**src/rtl/jtag_pkg.sv**
```systemverilog
// Shared types and constants for the JTAG shift engine.
package jtag_pkg;

    typedef enum logic [2:0] {
        IDLE,
        LOW,
        HIGH,
        WAIT_RH,
        WAIT_RL,
        RESP
    } state_t;

    localparam int MIN_DIV    = 2;
    localparam int SYNC_DEPTH = 2;

endpackage

```
**src/rtl/jtag_shift_engine_sync2.sv**
```systemverilog
// Two-flop synchronizer for the asynchronous TDO/RTCK pins.
module sync2
    import jtag_pkg::*;
(
    input  logic clk,
    input  logic rst,
    input  logic d,
    output logic q
);

    logic [SYNC_DEPTH-1:0] ff;

    always_ff @(posedge clk or posedge rst) begin
        if (rst) ff <= '0;
        else     ff <= {ff[SYNC_DEPTH-2:0], d};
    end

    assign q = ff[SYNC_DEPTH-1];

endmodule

```
**src/rtl/jtag_shift_engine.sv**
```systemverilog
// Byte-wide JTAG shift sequencer: drives TCK/TDI/TMS, captures TDO,
// with a fixed half-period divider or adaptive clocking against RTCK.
module jtag_shift_engine
    import jtag_pkg::*;
#(
    parameter int DIV_W  = 8,
    parameter int TO_CYC = 1023
) (
    input  logic             clk,
    input  logic             rst,
    input  logic             cmd_valid,
    output logic             cmd_ready,
    input  logic [7:0]       cmd_data,
    input  logic [2:0]       cmd_len,
    input  logic             cmd_tms,
    input  logic             cmd_tms_last,
    output logic             rsp_valid,
    input  logic             rsp_ready,
    output logic [7:0]       rsp_data,
    output logic             rsp_err,
    input  logic [DIV_W-1:0] div,
    input  logic             adaptive,
    output logic             tck,
    output logic             tdi,
    output logic             tms,
    input  logic             tdo,
    input  logic             rtck,
    output logic             busy
);

    localparam int TO_W = $clog2(TO_CYC + 1);
    localparam logic [TO_W-1:0] TO_LAST = TO_W'(TO_CYC - 1);
    localparam logic [DIV_W-1:0] DIV_MIN = DIV_W'(MIN_DIV);

    state_t state, state_n;

    logic [7:0]       data_q, data_n;
    logic [2:0]       len_q, len_n;
    logic [2:0]       idx_q, idx_n;
    logic             tmsb_q, tmsb_n;
    logic             tmsl_q, tmsl_n;
    logic [DIV_W-1:0] div_q, div_n;
    logic [DIV_W-1:0] cnt_q, cnt_n;
    logic             adp_q, adp_n;
    logic [TO_W-1:0]  to_q, to_n;
    logic [7:0]       cap_q, cap_n;
    logic             err_q, err_n;
    logic             vld_q, vld_n;
    logic             tck_q, tck_n;
    logic             tdi_q, tdi_n;
    logic             tms_q, tms_n;
    logic             tdo_s, rtck_s;

    sync2 u_sync_tdo  (.clk(clk), .rst(rst), .d(tdo),  .q(tdo_s));
    sync2 u_sync_rtck (.clk(clk), .rst(rst), .d(rtck), .q(rtck_s));

    always_ff @(posedge clk or posedge rst) begin
        if (rst) begin
            state  <= IDLE;
            data_q <= '0;
            len_q  <= '0;
            idx_q  <= '0;
            tmsb_q <= 1'b1;
            tmsl_q <= 1'b1;
            div_q  <= DIV_MIN;
            cnt_q  <= '0;
            adp_q  <= 1'b0;
            to_q   <= '0;
            cap_q  <= '0;
            err_q  <= 1'b0;
            vld_q  <= 1'b0;
            tck_q  <= 1'b0;
            tdi_q  <= 1'b0;
            tms_q  <= 1'b1;
        end else begin
            state  <= state_n;
            data_q <= data_n;
            len_q  <= len_n;
            idx_q  <= idx_n;
            tmsb_q <= tmsb_n;
            tmsl_q <= tmsl_n;
            div_q  <= div_n;
            cnt_q  <= cnt_n;
            adp_q  <= adp_n;
            to_q   <= to_n;
            cap_q  <= cap_n;
            err_q  <= err_n;
            vld_q  <= vld_n;
            tck_q  <= tck_n;
            tdi_q  <= tdi_n;
            tms_q  <= tms_n;
        end
    end

    always_comb begin
        state_n = state;
        data_n  = data_q;
        len_n   = len_q;
        idx_n   = idx_q;
        tmsb_n  = tmsb_q;
        tmsl_n  = tmsl_q;
        div_n   = div_q;
        cnt_n   = cnt_q;
        adp_n   = adp_q;
        to_n    = to_q;
        cap_n   = cap_q;
        err_n   = err_q;
        vld_n   = vld_q;
        tdi_n   = tdi_q;
        tms_n   = tms_q;

        unique case (state)
            IDLE: begin
                if (cmd_valid) begin
                    data_n  = cmd_data;
                    len_n   = cmd_len;
                    tmsb_n  = cmd_tms;
                    tmsl_n  = cmd_tms_last;
                    div_n   = (div < DIV_MIN) ? DIV_MIN : div;
                    adp_n   = adaptive;
                    idx_n   = '0;
                    cnt_n   = '0;
                    cap_n   = '0;
                    err_n   = 1'b0;
                    state_n = LOW;
                end
            end
            LOW: begin
                if (cnt_q == div_q) begin
                    cnt_n   = '0;
                    to_n    = '0;
                    state_n = adp_q ? WAIT_RH : HIGH;
                end else begin
                    cnt_n = cnt_q + 1'b1;
                end
            end
            WAIT_RH: begin
                if (rtck_s) begin
                    cnt_n   = '0;
                    state_n = HIGH;
                end else if (to_q == TO_LAST) begin
                    err_n   = 1'b1;
                    state_n = RESP;
                end else begin
                    to_n = to_q + 1'b1;
                end
            end
            HIGH: begin
                if (cnt_q == div_q) begin
                    cap_n[idx_q] = tdo_s;
                    cnt_n        = '0;
                    to_n         = '0;
                    if (adp_q) begin
                        state_n = WAIT_RL;
                    end else if (idx_q == len_q) begin
                        state_n = RESP;
                    end else begin
                        idx_n   = idx_q + 3'd1;
                        state_n = LOW;
                    end
                end else begin
                    cnt_n = cnt_q + 1'b1;
                end
            end
            WAIT_RL: begin
                if (!rtck_s) begin
                    cnt_n = '0;
                    if (idx_q == len_q) begin
                        state_n = RESP;
                    end else begin
                        idx_n   = idx_q + 3'd1;
                        state_n = LOW;
                    end
                end else if (to_q == TO_LAST) begin
                    err_n   = 1'b1;
                    state_n = RESP;
                end else begin
                    to_n = to_q + 1'b1;
                end
            end
            RESP: begin
                vld_n = 1'b1;
                if (vld_q && rsp_ready) begin
                    vld_n   = 1'b0;
                    state_n = IDLE;
                end
            end
            default: state_n = IDLE;
        endcase

        // Pins are registered from the next state so they switch with it
        tck_n = (state_n == HIGH) || (state_n == WAIT_RH);
        if (state_n == LOW) begin
            tdi_n = data_n[idx_n];
            tms_n = (idx_n == len_n) ? tmsl_n : tmsb_n;
        end
    end

    assign cmd_ready = (state == IDLE);
    assign busy      = (state != IDLE);
    assign rsp_valid = vld_q;
    assign rsp_data  = cap_q;
    assign rsp_err   = err_q;
    assign tck       = tck_q;
    assign tdi       = tdi_q;
    assign tms       = tms_q;

endmodule

```
**config.mk**
```make
export PLATFORM = ihp-sg13g2
export DESIGN_NAME = jtag_shift_engine
export DESIGN_NICKNAME = d
export VERILOG_FILES = /design/src/rtl/jtag_pkg.sv /design/src/rtl/jtag_shift_engine_sync2.sv /design/src/rtl/jtag_shift_engine.sv
export SDC_FILE = /design/constraint.sdc
export NUM_CORES = 1
export LEC_CHECK = 0
export ABC_AREA = 1
export BUFFER_PORTS_ARGS = -buffer_cell sg13g2_buf_2
export CAP_MARGIN = 20
export CORE_MARGIN = 22
export CORE_UTILIZATION = 55
export DETAILED_ROUTE_END_ITERATION = 6
export GPL_ROUTABILITY_DRIVEN = 0
export PLACE_DENSITY = 0.78
export SLEW_MARGIN = 10
export SYNTH_ARGS = -nofsm -noshare
export SYNTH_HDL_FRONTEND = slang
export SYNTH_SLANG_ARGS = --single-unit
```
**constraint.sdc**
```tcl
create_clock -name clk -period 2.8 [get_ports clk]
set_input_delay 0 -clock clk [delete_from_list [all_inputs] [get_ports clk]]
set_output_delay 0 -clock clk [all_outputs]
set_load 0.02 [all_outputs]
```
**ihp-sg13g2_excerpts/config.mk**
```make
# Excerpt of ihp-sg13g2/config.mk
# The design's config.mk overrides what is set with ?=.
export DONT_USE_CELLS += \
sg13g2_lgcp_1 \
sg13g2_sighold \
sg13g2_slgcp_1 \
sg13g2_dfrbp_2
export MIN_ROUTING_LAYER    ?= Metal2
export MAX_ROUTING_LAYER    ?= Metal5
```
**ihp-sg13g2_excerpts/tech.lef**
```lef
# Excerpt of ihp-sg13g2/lef/sg13g2_tech.lef
LAYER Metal1
  TYPE ROUTING ;
  DIRECTION HORIZONTAL ;
  PITCH 0.42 ;
  WIDTH 0.16 ;
END Metal1
LAYER Metal2
  TYPE ROUTING ;
  DIRECTION VERTICAL ;
  PITCH 0.48 ;
  WIDTH 0.20 ;
END Metal2
LAYER Metal3
  TYPE ROUTING ;
  DIRECTION HORIZONTAL ;
  PITCH 0.42 ;
  WIDTH 0.20 ;
END Metal3
LAYER Metal4
  TYPE ROUTING ;
  DIRECTION VERTICAL ;
  PITCH 0.48 ;
  WIDTH 0.20 ;
END Metal4
LAYER Metal5
  TYPE ROUTING ;
  DIRECTION HORIZONTAL ;
  PITCH 0.42 ;
  WIDTH 0.20 ;
END Metal5
# Excerpt of ihp-sg13g2/lef/sg13g2_stdcell.lef
SITE CoreSite
  CLASS CORE ;
  SIZE 0.48 BY 3.78 ;
END CoreSite
```
**ihp-sg13g2_excerpts/setRC.tcl**
```tcl
# Excerpt of ihp-sg13g2/setRC.tcl
# kohm/um and pF/um, for estimates until the routed wires are extracted.
set_layer_rc -layer Metal2 -resistance 2.53519E-03 -capacitance 1.69121E-04
set_layer_rc -layer Metal3 -resistance 1.54329E-03 -capacitance 1.82832E-04
set_layer_rc -layer Metal4 -resistance 6.31424E-04 -capacitance 1.66454E-04
set_layer_rc -layer Metal5 -resistance 6.84051E-04 -capacitance 8.57431E-05
set_wire_rc -signal -resistance 2.07259E-03 -capacitance 1.73072E-04
set_wire_rc -clock -resistance 2.48603E-03 -capacitance 1.44812E-04
```
**ihp-sg13g2_excerpts/cells.lib**
```liberty
/* Parts of the Liberty data used for synthesis and timing (excerpt, values as in the source). It
   holds, for a selection of cell families, the type with the most instances after synthesis of run
   1. It also covers part of the worst setup path after synthesis of run 1. Delay tables are given
   for some arcs of that path, cut to the rows and columns near its slews and loads. Everything else
   is left out. */
/* ihp-sg13g2/lib/sg13g2_stdcell_typ_1p20V_25C.lib */
library (sg13g2_stdcell_typ_1p20V_25C) {
  delay_model : table_lookup;
  capacitive_load_unit (1,pf);
  leakage_power_unit : "1pW";
  time_unit : "1ns";
  voltage_unit : "1V";
  nom_temperature : 25;
  nom_voltage : 1.2;
  operating_conditions (sg13g2_stdcell_typ_1p20V_25C) {
    process : 1;
    temperature : 25;
    voltage : 1.2;
  }
  lu_table_template (TIMING_DELAY_7x7ds1) {
    variable_1 : input_net_transition;
    variable_2 : total_output_net_capacitance;
  }
  cell (sg13g2_dfrbpq_1) {
    area : 48.9888;
    cell_leakage_power : 510.516;
    pin (Q) {
      direction : "output";
      function : "IQ";
      max_capacitance : 0.3;
      timing () {
        related_pin : "CLK";
        timing_sense : non_unate;
        timing_type : rising_edge;
        cell_rise (TIMING_DELAY_7x7ds1) {
          index_1 ("0.0186, 0.0966, 0.174");
          index_2 ("0.039, 0.0648");
          values ( \
            "0.264872, 0.336742", \
            "0.303134, 0.374646", \
            "0.328671, 0.400172" \
          );
        }
      }
    }
    pin (CLK) {
      direction : "input";
      capacitance : 0.00276968;
    }
    pin (D) {
      direction : "input";
      capacitance : 0.00141962;
    }
    pin (RESET_B) {
      direction : "input";
      capacitance : 0.00508666;
    }
    ff (IQ,IQN) {
      clear : "RESET_B'";
      clocked_on : "CLK";
      next_state : "D";
    }
  }
  cell (sg13g2_inv_1) {
    area : 5.4432;
    cell_leakage_power : 63.0032;
    pin (Y) {
      direction : "output";
      function : "!(A)";
      max_capacitance : 0.3;
      timing () {
        related_pin : "A";
        timing_sense : negative_unate;
        timing_type : combinational;
        cell_rise (TIMING_DELAY_7x7ds1) {
          index_1 ("0.0186, 0.0966, 0.174");
          index_2 ("0.001, 0.0234");
          values ( \
            "0.0205647, 0.0848969", \
            "0.0398334, 0.127379", \
            "0.0494593, 0.16103" \
          );
        }
      }
    }
    pin (A) {
      direction : "input";
      capacitance : 0.00286745;
    }
  }
  cell (sg13g2_nand2_1) {
    area : 7.2576;
    cell_leakage_power : 81.2456;
    pin (Y) {
      direction : "output";
      function : "!(A*B)";
      max_capacitance : 0.3;
      timing () {
        related_pin : "A";
        timing_sense : negative_unate;
        timing_type : combinational;
        cell_fall (TIMING_DELAY_7x7ds1) {
          index_1 ("0.0186, 0.0966, 0.174");
          index_2 ("0.001, 0.0234");
          values ( \
            "0.0301493, 0.124142", \
            "0.0529312, 0.165599", \
            "0.0657727, 0.201198" \
          );
        }
      }
    }
    pin (A) {
      direction : "input";
      capacitance : 0.00288593;
    }
    pin (B) {
      direction : "input";
      capacitance : 0.00297812;
    }
  }
  cell (sg13g2_nor2_1) {
    area : 7.2576;
    pin (Y) {
      direction : "output";
      function : "!(A+B)";
      max_capacitance : 0.3;
      timing () {
        related_pin : "B";
        timing_sense : negative_unate;
        timing_type : combinational;
        cell_fall (TIMING_DELAY_7x7ds1) {
          index_1 ("0.0186, 0.0966, 0.174");
          index_2 ("0.001, 0.0234, 0.039");
          values ( \
            "0.0219387, 0.0737406, 0.108211", \
            "0.0431965, 0.119781, 0.157191", \
            "0.0545436, 0.154157, 0.198188" \
          );
        }
      }
    }
    pin (A) {
      direction : "input";
      capacitance : 0.00304068;
    }
    pin (B) {
      direction : "input";
      capacitance : 0.00291906;
    }
  }
  cell (sg13g2_nor2_2) {
    area : 10.8864;
    pin (Y) {
      direction : "output";
      function : "!(A+B)";
      max_capacitance : 0.3;
      timing () {
        related_pin : "A";
        timing_sense : negative_unate;
        timing_type : combinational;
        cell_fall (TIMING_DELAY_7x7ds1) {
          index_1 ("0.0186, 0.0966, 0.174");
          index_2 ("0.0234, 0.039");
          values ( \
            "0.0508169, 0.0683908", \
            "0.091966, 0.11369", \
            "0.119788, 0.147083" \
          );
        }
      }
    }
    pin (A) {
      direction : "input";
      capacitance : 0.00580332;
    }
    pin (B) {
      direction : "input";
      capacitance : 0.00560432;
    }
  }
  cell (sg13g2_nor2b_2) {
    area : 12.7008;
    pin (Y) {
      direction : "output";
      function : "!(A+!B_N)";
      max_capacitance : 0.6;
      timing () {
        related_pin : "A";
        timing_sense : negative_unate;
        timing_type : combinational;
        cell_rise (TIMING_DELAY_7x7ds1) {
          index_1 ("0.0186, 0.0966, 0.174");
          index_2 ("0.001, 0.0468");
          values ( \
            "0.0307219, 0.166918", \
            "0.0513053, 0.202243", \
            "0.0617032, 0.235822" \
          );
        }
      }
    }
    pin (A) {
      direction : "input";
      capacitance : 0.00567165;
    }
    pin (B_N) {
      direction : "input";
      capacitance : 0.00268047;
    }
  }
  cell (sg13g2_nor3_2) {
    area : 16.3296;
    pin (Y) {
      direction : "output";
      function : "!(A+B+C)";
      max_capacitance : 0.6;
      timing () {
        related_pin : "C";
        timing_sense : negative_unate;
        timing_type : combinational;
        cell_rise (TIMING_DELAY_7x7ds1) {
          index_1 ("0.0186, 0.0966");
          index_2 ("0.001, 0.0468");
          values ( \
            "0.0462979, 0.253526", \
            "0.0695274, 0.282839" \
          );
        }
      }
    }
    pin (A) {
      direction : "input";
      capacitance : 0.00575969;
    }
    pin (B) {
      direction : "input";
      capacitance : 0.0057518;
    }
    pin (C) {
      direction : "input";
      capacitance : 0.00557185;
    }
  }
  cell (sg13g2_o21ai_1) {
    area : 9.072;
    cell_leakage_power : 126.64;
    pin (Y) {
      direction : "output";
      function : "!((A1+A2)*B1)";
      max_capacitance : 0.3;
    }
    pin (A1) {
      direction : "input";
      capacitance : 0.00337155;
    }
    pin (A2) {
      direction : "input";
      capacitance : 0.0033406;
    }
    pin (B1) {
      direction : "input";
      capacitance : 0.00320963;
    }
  }
}
```
## The excerpt's cells in the synthesized netlist of run 1

Cells by type:

| library cell | number | total area (um^2) |
|---|---|---|
| inv_1 | 68 | 370.1 |
| dfrbpq_1 | 62 | 3037.3 |
| nand2_1 | 58 | 420.9 |
| o21ai_1 | 45 | 408.2 |
| nor2_1 | 30 | 217.7 |
| nor2_2 | 8 | 87.1 |
| nor3_2 | 3 | 49.0 |
| nor2b_2 | 2 | 25.4 |
| other types (22) | 143 | 1540.2 |
| all cells | 419 | 6156.1 |

## Cell delays on the worst setup path before layout of run 1

No wires, ideal clock.

- Path type: register to register
- Clock arrival at the launching flip-flop: 0.0000 ns

Arc by arc:

| library cell | pins | edge in and out | input transition (ns) | load (pF) | arc delay (ns) | output arrival (ns) |
|---|---|---|---|---|---|---|
| dfrbpq_1 | CLK -> Q | rise -> rise | 0.0000 | 0.0404 | 0.2596 | 0.2596 |
| nor2_2 | A -> Y | rise -> fall | 0.1711 | 0.0284 | 0.1275 | 0.3870 |
| inv_2 | A -> Y | fall -> rise | 0.0869 | 0.0230 | 0.0748 | 0.4618 |
| nor2_1 | B -> Y | rise -> fall | 0.0641 | 0.0056 | 0.0480 | 0.5098 |
| inv_1 | A -> Y | fall -> rise | 0.0334 | 0.0062 | 0.0402 | 0.5501 |
| nand3_1 | A -> Y | rise -> fall | 0.0360 | 0.0085 | 0.0963 | 0.6464 |
| nor2_2 | B -> Y | fall -> rise | 0.0957 | 0.0116 | 0.0900 | 0.7364 |
| nand2_2 | A -> Y | rise -> fall | 0.0771 | 0.0083 | 0.0620 | 0.7984 |
| nor2b_2 | A -> Y | fall -> rise | 0.0472 | 0.0117 | 0.0713 | 0.8697 |
| nand2_2 | A -> Y | rise -> fall | 0.0702 | 0.0083 | 0.0599 | 0.9296 |
| nor2b_2 | A -> Y | fall -> rise | 0.0460 | 0.0089 | 0.0624 | 0.9921 |
| nand2_1 | A -> Y | rise -> fall | 0.0592 | 0.0028 | 0.0504 | 1.0425 |
| inv_1 | A -> Y | fall -> rise | 0.0364 | 0.0116 | 0.0581 | 1.1005 |
| nand2_2 | A -> Y | rise -> fall | 0.0576 | 0.0057 | 0.0495 | 1.1501 |
| inv_1 | A -> Y | fall -> rise | 0.0366 | 0.0060 | 0.0405 | 1.1905 |
| nor2_1 | B -> Y | rise -> fall | 0.0357 | 0.0054 | 0.0378 | 1.2284 |
| nor3_2 | C -> Y | fall -> rise | 0.0346 | 0.0014 | 0.0529 | 1.2813 |

- Data arrival time: 1.2813 ns
- Required time: 2.6746 ns
- Path slack: 1.3933 ns

==> impl_metrics.ini, run 1 <==
[run_status]
outcome = finished with violations
violations = fanout limit

[die]
fp.dieH_microns = 150
fp.dieArea_sq_mm = 0.0224
core_area_sq_mm = 0.0108
fp.dieW_microns = 150
io_pins = 43
row_count = 27
initial_core_util = 0.571
taps = 0

[routing]
drtPass1Iterations = 4
drt-initial-drc-count = 193
drt-vias-per-instance = 5.73
ant_nets = 0
num_vias = 2958
post_drt_wl_per_cell_microns = 20.7
drc = 0
wl_microns = 10700

[placed_design]
placed_cell_area_sq_mm = 0.00656
portBuffers = 42
dp_hpwl_microns = 8120

[sta]
slew_violations = 0
drv_fanout = 1
clock.fmax_mhz = 545
hold_viol_final = 0
finalSetupViolCount = 0
min_period_ns = 1.84
rsz0062_at_grt = no
slew_headroom = 0.862
tightest_slew_ns = 0.347
fin_setup_tns_ns = 0
period_share = 0.656
finClkSkew_ns = 0.00551

[critical_path]
cpLargestDelayFamily = buffers and inverters
slowest_stage = dlygate4sd3_1
worst-setup-path-type = reg -> reg
crit_required_ns = 3.00
slowest_delay_ns = 0.40
crit_fanout = 8
critPathBufInv = 6
crit_path_end_kind = flop
reg2reg_slack_ns = 0.96
crit_chain = nor2_2, inv_2, nor2_2, nand2_1, buf_1, buf_1, buf_1, inv_1, nand3_1, dlygate4sd3_1, o21ai_1
crit_path_frequent_cell = buf_1
cp.arrival_ns = 2.04
start_kind = flop

[clock_tree]
clk_latency_ns = 0.34
cts_setup_buffers = 0
cts_root_buffer = buf_4
cts_made_buffers = 17
cts_resized = 0
cts_tree = done
clk_pin_slew_ns = 0.03
ctsHoldBuffers = 26
cts_sinks = 62
clk_path_buf_depth = 2
ctsHtreeMaxLevel = 4

[synth]
netlist_area_sq_mm = 0.00616
ys_seq_area_frac = 0.493
synth_cell_types = 30
synth_xor_area_frac = 0.0424
yosys.area.top_type = dfrbpq_1
ys_ff_latch = 62
synth.area.mux_share = 0.0177
synth_simple_gate_area_frac = 0.257
synth.top_cell.area_share = 0.493
syn_nets = 447
ys_warn_count = 1
synthCells = 419
synth_ff_type = dfrbpq_1
synthTopCellsByArea = dfrbpq_1 49%, nand2_1 6.8%, o21ai_1 6.6%
synth_comb_area_leader = simple AND/OR/NAND/NOR gates
synth_area_per_cell_sq_um = 14.7
synth-compound-area-share = 0.102

[global_route]
grt_pass1_wl_microns = 17800
grt_usage = 0.0701
top_usage_layer = Metal2
antenna_found_initial = 0
grt_pass1_vias = 3092
grt_util_metal3 = 0.111
use_metal2 = 0.178
use_metal4 = 0
grt_max_degree = 17
grt_overflow_total = 0

[power]
vdd_drop_max_uv = 6460
power_density_mw_per_mm2 = 426
p_leak_nw = 264

[final_layout]
areaGrowthSynthToFinish_pct = 20.0
nets = 544
final_common_cell = inv_1
diodes = 0
final_cell_mix = 70 x inv_1, 62 x dfrbpq_1, 58 x nand2_1
drive_gt1_frac = 0.184
final_util = 0.685
final_area_sq_mm = 0.00739

[hold_path]
hold_path_class = in -> reg

[job]
cap_violations = 0
[synthesized netlist by cell type (3+ instances only)]
master,count
nand2_1,58
nor2_2,8
o21ai_1,45
inv_2,7
mux2_1,6
xor2_1,7
nand3_1,22
inv_1,68
nor3_1,19
buf_1,3
dfrbpq_1,62
nor2b_1,3
xnor2_1,11
nor2_1,30
a21oi_1,14
nand2_2,15
nand2b_1,14
a22oi_1,5
nor3_2,3
a21o_1,3
[worst register-to-register path, stage delays in order (launching register included)]
cell and delay [ns]:
dfrbpq_1 0.23, nor2_2 0.07, inv_2 0.05, nor2_2 0.11, nand2_1 0.09, buf_1 0.15, buf_1 0.16, buf_1 0.16
inv_1 0.14, nand3_1 0.11, dlygate4sd3_1 0.40, o21ai_1 0.04
[per-stage QoR]
| stage | setup WS, ns | hold slack, ns | instances | power, mW |
|---|---|---|---|---|
| floorplan | 1.39 | 0.0322 | 419 | 2.24 |
| global placement | 1.27 | 0.0915 | 471 | 2.43 |
| detailed placement | 1.22 | 0.0928 | 471 | 2.46 |
| CTS | 0.997 | 0.0987 | 516 | 3.16 |
| global route | 0.825 | 0.0968 | 516 | 3.31 |
| finish | 0.964 | 0.114 | 516 | 3.15 |
[sequential cells by signal, indices dropped and copies added, names as in the netlist]
register,cells
adp_q,1
cnt_q,8
data_q,8
div_q,8
idx_q,3
len_q,3
rsp_data,8
rsp_err,1
rsp_valid,1
state,2
tck,1
tdi,1
tms,1
tmsb_q,1
tmsl_q,1
to_q,10
u_sync_rtck.ff,2
u_sync_tdo.ff,2
[cells by family (layout without fill, tap and decap cells)]
group,after synthesis,in the layout
AO/OA/AOI/OAI,67,67
buffers and inverters,84,181
multiplexers,6,6
XOR/XNOR,18,18
AND/OR/NAND/NOR,182,182
flip-flops,62,62
[report_power, final]
part | switching, mW | internal, mW
logic | 0.488 | 0.361
registers | 0.102 | 1.52
clock network | 0.245 | 0.432
[metal layers]
layer / share of wire / routed length [microns]
Metal2: 0.54 / 5810
Metal3: 0.44 / 4690
Metal4: 0.016 / 176
Metal5: 0 / 0
[area by class of cell]
class / count / area, sq um
fillers: 518 / 3390
flip-flops and latches: 62 / 3040
multi-input cells: 273 / 2580
repair buffers: 87 / 943
inverters: 75 / 421
clock buffers: 17 / 392
clock inverters: 2 / 10.9
[path summary, 6_finish.rpt]
kind,from,end,depth (start not counted)
setup reg to reg,state[2]$_DFF_PP0_,div_q[0]$_DFFE_PP0P_,11
min in group asynchronous,rst,cnt_q[5]$_DFFE_PP0P_,3
hold / removal,cmd_valid,rsp_data[2]$_DFFE_PP0P_,5
hold reg to reg,u_sync_tdo.ff[0]$_DFF_PP0_,u_sync_tdo.ff[1]$_DFF_PP0_,0
setup / recovery,state[2]$_DFF_PP0_,div_q[0]$_DFFE_PP0P_,11
max in group asynchronous,rst,to_q[7]$_DFFE_PP0P_,5
(Power assumes the default switching activity.)
==> run 2: changes to the inputs <==
--- a/config.mk
+++ b/config.mk
@@ -9,7 +9,7 @@
 export BUFFER_PORTS_ARGS = -buffer_cell sg13g2_buf_2
 export CAP_MARGIN = 20
 export CORE_MARGIN = 22
-export CORE_UTILIZATION = 55
+export CORE_UTILIZATION = 53
 export DETAILED_ROUTE_END_ITERATION = 6
 export GPL_ROUTABILITY_DRIVEN = 0
 export PLACE_DENSITY = 0.78
==> constraint.sdc (replaced) <==
create_clock -name clk -period 1.6 [get_ports clk]
set_input_delay 0 -clock clk [delete_from_list [all_inputs] [get_ports clk]]
set_output_delay 0 -clock clk [all_outputs]
set_load 0.02 [all_outputs]
==> run 2 against run 1 <==
Compared with the run above: the run still ends with fanout limit unresolved; critical path depth increased by 5; die area increased by 2.7%; non-clock buffer count increased by 13; power increased by 77%; hold slack got worse by 0.013 ns; sequential cell count unchanged; register-to-register slack got worse by 0.87 ns; final cell count increased by 2.5%; via count decreased by 0.41%; global-route usage decreased by 0.52 points; critical path type unchanged; largest power group unchanged; highest routed layer is now Metal5.
==> impl_metrics.ini, run 2 (synthesis results as in run 1) <==
[placed_design]
portBuffers = 42
dp_hpwl_microns = 7980
placed_cell_area_sq_mm = 0.00660
dp.cells = 473

[routing]
drt-vias-per-instance = 5.57
ant_nets = 0
drtPass1Iterations = 4
num_vias = 2946
drt-initial-drc-count = 129
drc = 0
post_drt_wl_per_cell_microns = 20.8
wl_microns = 11000

[critical_path]
slowest_stage = dfrbpq_2
worst-setup-path-type = reg -> reg
start_kind = flop
reg2reg_from = state[2]$_DFF_PP0_
crit_required_ns = 1.81
crit_start = state[2]$_DFF_PP0_
cp.arrival_ns = 1.72
cpLargestDelayFamily = simple AND/OR/NAND/NOR gates
critPathBufInv = 3
crit_end = tdi$_DFFE_PP0P_
worstRegToRegCells = 16
slowest_delay_ns = 0.21
reg2reg_to = tdi$_DFFE_PP0P_
crit_fanout = 6
crit_path_end_kind = flop
crit_chain = nor2_2, inv_2, nor2_2, inv_2, nor2_1, a21oi_1, and2_1, nand2b_1, nand2b_2, nand2_2, buf_1, a21oi_1, nand2_1, nand3b_1, nand3_1, nand2_1
reg2reg_slack_ns = 0.1
crit_cells = 16

[final_layout]
final_common_cell = inv_1
diodes = 0
final_area_sq_mm = 0.00757
multi_input_area_sq_mm = 0.00261
n_fill_cell = 549
stdcell_count = 529
areaGrowthSynthToFinish_pct = 23.0
final_cell_mix = 69 x inv_1, 53 x nand2_1, 46 x dfrbpq_1
largest_reg_flops = 10
final_util = 0.665
top_register = to_q
drive_gt1_frac = 0.234
seqCellArea_sq_mm = 0.00307
nets = 557

[clock_tree]
clk_path_buf_depth = 2
cts_tree = done
ctsHtreeMaxLevel = 4
cts_root_buffer = buf_4
clk_pin_slew_ns = 0.03
clk_latency_ns = 0.33
cts_made_buffers = 17
cts_sinks = 62

[die]
fp.dieH_microns = 152
io_pins = 43
core_area_sq_mm = 0.0114
row_count = 28
fp.dieArea_sq_mm = 0.0230
fp.dieW_microns = 152
initial_core_util = 0.541
taps = 0

[global_route]
antenna_found_initial = 0
grt_pass1_wl_microns = 17300
grt_max_degree = 17
grt_overflow_total = 0
grt_usage = 0.0650
grt_pass1_vias = 2985

[sta]
tightest_slew_ns = 0.309
drv_fanout = 1
period_share = 0.938
hold_viol_final = 0
fin_hold_ws_ns = 0.101
clock.fmax_mhz = 666
finClkSkew_ns = 0.00752
slew_headroom = 0.877
finalSetupViolCount = 0
slew_violations = 0
min_period_ns = 1.50
rsz0062_at_grt = yes
fin_setup_tns_ns = 0

[power]
power_density_mw_per_mm2 = 738
vdd_drop_max_uv = 8450
p_leak_nw = 293

[hold_path]
hold_path_class = in -> reg
whs_path_depth = 4

[run_status]
violations = fanout limit
outcome = finished with violations

[job]
cap_violations = 0
[run 2: cell count changes in the layout (fill, tap and decap cells not counted), moves of 4 or more]
cell      delta
dfrbpq_1    -16
dfrbpq_2    +16
buf_1       +10
nand2_1      -5
nand2_2      +5
nor2_1       -4
nor2_2       +4
[run 2: metal layers]
layer,track usage,vias to the layer above,part of all wire,routed length [microns]
Metal5,0,-,0.0035,39
Metal4,0,4,0.025,273
Metal3,0.109,39,0.44,4860
Metal2,0.157,1300,0.53,5840
Metal1,-,1603,-,-
[run 2: stage by stage]
step                      worst slack [ns]  power, mW
after floorplan                      0.193       3.91
after global placement               0.107       4.26
after detailed placement            0.0511       4.30
after CTS                           0.0514       5.53
after global routing               -0.0240       5.87
final                               0.0987       5.58
[run 2: how the worst min path moves through the flow]
| stage | start | end | slack, ns |
|---|---|---|---|
| 6_report | cmd_valid | len_q[0]$_DFF_PP0_ | 0.10 |
| 2_1_floorplan | rtck | u_sync_rtck.ff[0]$_DFF_PP0_ | 0.03 |
| 3_5_place_dp | tdo | u_sync_tdo.ff[0]$_DFF_PP0_ | 0.09 |
| 5_1_grt | cmd_valid | len_q[0]$_DFF_PP0_ | 0.10 |
| 4_1_cts | rst | tmsl_q$_DFF_PP1_ | 0.002 |
| 3_3_place_gp | tdo | u_sync_tdo.ff[0]$_DFF_PP0_ | 0.09 |
[run 2: area by class of cell]
| type | count | area share |
|---|---|---|
| clock buffers | 17 | 0.0518 |
| clock inverters | 2 | 0.00144 |
| inverters | 75 | 0.0558 |
| multi-input cells | 273 | 0.345 |
| flip-flops and latches | 62 | 0.405 |
| repair buffers | 100 | 0.140 |
[run 2: repair_timing]
action                     CTS  global route
resized for setup            0            26
setup buffers                0            11
hold buffers                25             1
hold endpoints to repair    25             2
setup endpoints to repair    0             4
[run 2: report_power, final]
group | total, mW | switching [mW] | internal (mW)
Clock | 1.18 | 0.427 | 0.755
Sequential | 2.86 | 0.179 | 2.68
Combinational | 1.54 | 0.874 | 0.665
[run 2: worst register-to-register path: stages (launching register included)]
cell and delay, ns:
dfrbpq_2 0.21, nor2_2 0.06, inv_2 0.05, nor2_2 0.10, inv_2 0.05, nor2_1 0.08, a21oi_1 0.08, and2_1 0.11
nand2b_1 0.09, nand2b_2 0.06, nand2_2 0.11, buf_1 0.10, a21oi_1 0.07, nand2_1 0.06, nand3b_1 0.05, nand3_1 0.07
nand2_1 0.04
==> run 3: changes to the inputs <==
--- a/config.mk
+++ b/config.mk
@@ -5,11 +5,10 @@
 export SDC_FILE = /design/constraint.sdc
 export NUM_CORES = 1
 export LEC_CHECK = 0
-export ABC_AREA = 1
 export BUFFER_PORTS_ARGS = -buffer_cell sg13g2_buf_2
 export CAP_MARGIN = 20
 export CORE_MARGIN = 22
-export CORE_UTILIZATION = 53
+export CORE_UTILIZATION = 55
 export DETAILED_ROUTE_END_ITERATION = 6
 export GPL_ROUTABILITY_DRIVEN = 0
 export PLACE_DENSITY = 0.78
==> constraint.sdc (replaced) <==
create_clock -name clk -period 1.4 [get_ports clk]
set_input_delay 0 -clock clk [delete_from_list [all_inputs] [get_ports clk]]
set_output_delay 0 -clock clk [all_outputs]
set_load 0.02 [all_outputs]
==> run 3 against run 2 <==
Compared with the run above: cell area rose by 13%; maximum frequency fell by 19%; count of clock-buffer cells in the layout unchanged; combinational power is 77% higher; wire length is 68% higher; critical path depth fell by 7; critical endpoint is now tms$_DFFE_PP1P_; critical path type unchanged; core utilization rose by 14 points; the run ends with fanout limit, setup timing unresolved; hold slack got worse by 0.043 ns; power increased by 34%; via count rose by 40%.
==> impl_metrics.ini, run 3 <==
[run_status]
outcome = finished with violations
violations = fanout limit, setup timing

[critical_path]
crit_required_ns = 1.62
crit_chain = xnor2_1, and4_1, nand3_1, buf_4, a21oi_2, nand3b_1, a221oi_1, mux2_1, mux2_1
cp.arrival_ns = 2.07
crit_path_end_kind = flop
critPathBufInv = 1
slowest_delay_ns = 0.27
slowest_stage = a221oi_1
start_kind = flop
worstRegToRegCells = 9
reg2reg_slack_ns = -0.45
reg2reg_to = tms$_DFFE_PP1P_
crit_path_frequent_cell = mux2_1
worst-setup-path-type = reg -> reg
cpLargestDelayFamily = simple AND/OR/NAND/NOR gates
reg2reg_from = cnt_q[3]$_DFFE_PP0P_
crit_fanout = 3

[sta]
clock.fmax_mhz = 541
period_share = 1.32
finalSetupViolCount = 30
rsz0062_at_grt = yes
drv_fanout = 1
finClkSkew_ns = 0.00847
slew_headroom = 0.896
slew_violations = 0
timing.final.ws_setup_ns = -0.449
fin_hold_ws_ns = 0.0576
min_period_ns = 1.85
fin_setup_tns_ns = -5.66
hold_viol_final = 0
tightest_slew_ns = 0.261

[global_route]
antenna_found_initial = 0
grt_overflow_total = 0
grt_pass1_wl_microns = 24200
grt_usage = 0.0987
grt_pass1_vias = 3663
grt_max_degree = 17

[final_layout]
areaGrowthSynthToFinish_pct = 40.7
final_area_sq_mm = 0.00856
diodes = 0
final_util = 0.802
drive_gt1_frac = 0.247
nets = 615
largest_reg_flops = 10
final_common_cell = buf_1
top_register = to_q
final_cell_mix = 118 x buf_1, 74 x buf_2, 52 x dfrbpq_1

[die]
fp.dieArea_sq_mm = 0.0223
core_area_sq_mm = 0.0107
taps = 0
initial_core_util = 0.570
fp.dieW_microns = 149
row_count = 27
io_pins = 43
fp.dieH_microns = 149

[synth]
synth_area_per_cell_sq_um = 17.0
netlist_area_sq_mm = 0.00608
synth_ff_type = dfrbpq_1
synth.area.mux_share = 0.0781
synth_simple_gate_area_frac = 0.197
synth-compound-area-share = 0.137
ys_warn_count = 1
synth_most_common_cell = dfrbpq_1
syn_nets = 385
synth_cell_types = 34
ys_ff_latch = 62
yosys.area.top_type = dfrbpq_1
ys_seq_area_frac = 0.499
synth_comb_area_leader = simple AND/OR/NAND/NOR gates
synthTopCellsByArea = dfrbpq_1 50%, mux2_1 6.6%, o21ai_1 6.0%
synth_xor_area_frac = 0.0453
synthCells = 357
synth.top_cell.area_share = 0.499
synth_common_cells = 62 x dfrbpq_1, 40 x o21ai_1, 39 x nor2_1, 26 x nand2_1, 25 x a21oi_1

[power]
p_switching_mw = 2.28
internal_power_mw = 5.20
comb_power_share = 0.363
total_power_mw = 7.49
seqPwrFrac = 0.451
power_density_mw_per_mm2 = 874
clkPwrFrac = 0.186
vdd_drop_max_uv = 7620
p_leak_nw = 215
switching_share = 0.305

[routing]
ant_nets = 0
num_vias = 4135
wl_microns = 18500
drt-vias-per-instance = 7.04
drtPass1Iterations = 4
post_drt_wl_per_cell_microns = 31.5
drt-initial-drc-count = 377
drc = 0

[placed_design]
placed_cell_area_sq_mm = 0.00728
dp_hpwl_microns = 9870
portBuffers = 42

[clock_tree]
clk_latency_ns = 0.34
cts_root_buffer = buf_4
clk_pin_slew_ns = 0.03
cts_sinks = 62
ctsHtreeMaxLevel = 4
clk_path_buf_depth = 2
cts_made_buffers = 17
cts_tree = done

[hold_path]
hold_path_class = in -> async

[job]
cap_violations = 0
-- run 3: changes by cell type in the layout (fill, tap and decap cells not counted), moves of 7 or more --
cell | before | now
a21oi_2 | 0 | 7
and2_1 | 1 | 8
buf_1 | 29 | 118
buf_2 | 43 | 74
inv_1 | 69 | 19
inv_2 | 8 | 1
mux2_1 | 6 | 22
nand2_1 | 53 | 19
nand2_2 | 20 | 8
nand2b_1 | 14 | 6
nor3_1 | 19 | 4
-- run 3: metal layers --
| metal | GRT usage | wire length (microns) | share of wire |
|---|---|---|---|
| Metal2 | 0.267 | 8700 | 0.47 |
| Metal3 | 0.133 | 7010 | 0.38 |
| Metal4 | 0.0131 | 2780 | 0.15 |
| Metal5 | 0 | 6 | 0.00032 |
-- run 3: power by group through the flow --
| stage | combinational (mW) | sequential, mW | clock (mW) |
|---|---|---|---|
| floorplan | 1.34 | 3.33 | 0 |
| global placement | 2.02 | 3.29 | 0 |
| detailed placement | 2.10 | 3.31 | 0 |
| CTS | 2.32 | 3.30 | 1.38 |
| global route | 2.86 | 3.40 | 1.46 |
| finish | 2.72 | 3.38 | 1.39 |
-- run 3: cell families (layout without fill, tap and decap cells) --
| family | Yosys count | count (layout) |
|---|---|---|
| and+or+nand+nor | 137 | 137 |
| AOI/OAI and AO/OA | 84 | 84 |
| DFF | 62 | 62 |
| buffers and inverters | 31 | 261 |
| muxes | 24 | 24 |
| xor gates and xnor gates | 19 | 19 |
-- run 3: final cells by class --
class | instances | area (sq um)
sequential | 62 | 3060
multi-input combinational | 264 | 2930
fill | 356 | 2120
timing repair buffer | 224 | 2070
clock buffer | 17 | 392
inverter | 18 | 99.8
clock inverter | 2 | 10.9
-- run 3: metrics by stage --
stage                     setup slack (ns)  instances
after floorplan                     -0.250        357
after global placement              -0.160        513
after detailed placement            -0.230        514
after CTS                           -0.237        575
after global routing                -0.501        587
final                               -0.449        587
-- run 3: worst max path at each step --
stage | end | slack, ns | from | cells past startpoint
floorplan | tms$_DFFE_PP1P_ | -0.25 | tck$_DFF_PP0_ | 10
global placement | tms$_DFFE_PP1P_ | -0.16 | state[2]$_DFF_PP0_ | 9
detailed placement | tms$_DFFE_PP1P_ | -0.23 | cnt_q[1]$_DFFE_PP0P_ | 8
CTS | tms$_DFFE_PP1P_ | -0.24 | div_q[1]$_DFFE_PP1P_ | 8
global route | tms$_DFFE_PP1P_ | -0.50 | len_q[1]$_DFF_PP0_ | 9
finish | tms$_DFFE_PP1P_ | -0.45 | cnt_q[3]$_DFFE_PP0P_ | 9
-- run 3: what timing repair did --
item                       in CTS  in global routing
gates resized for setup        27                 40
setup buffers                  17                 14
pin swaps                      31                 24
hold buffers                   25                  0
hold endpoints to repair       25                  0
setup endpoints to repair      24                 38
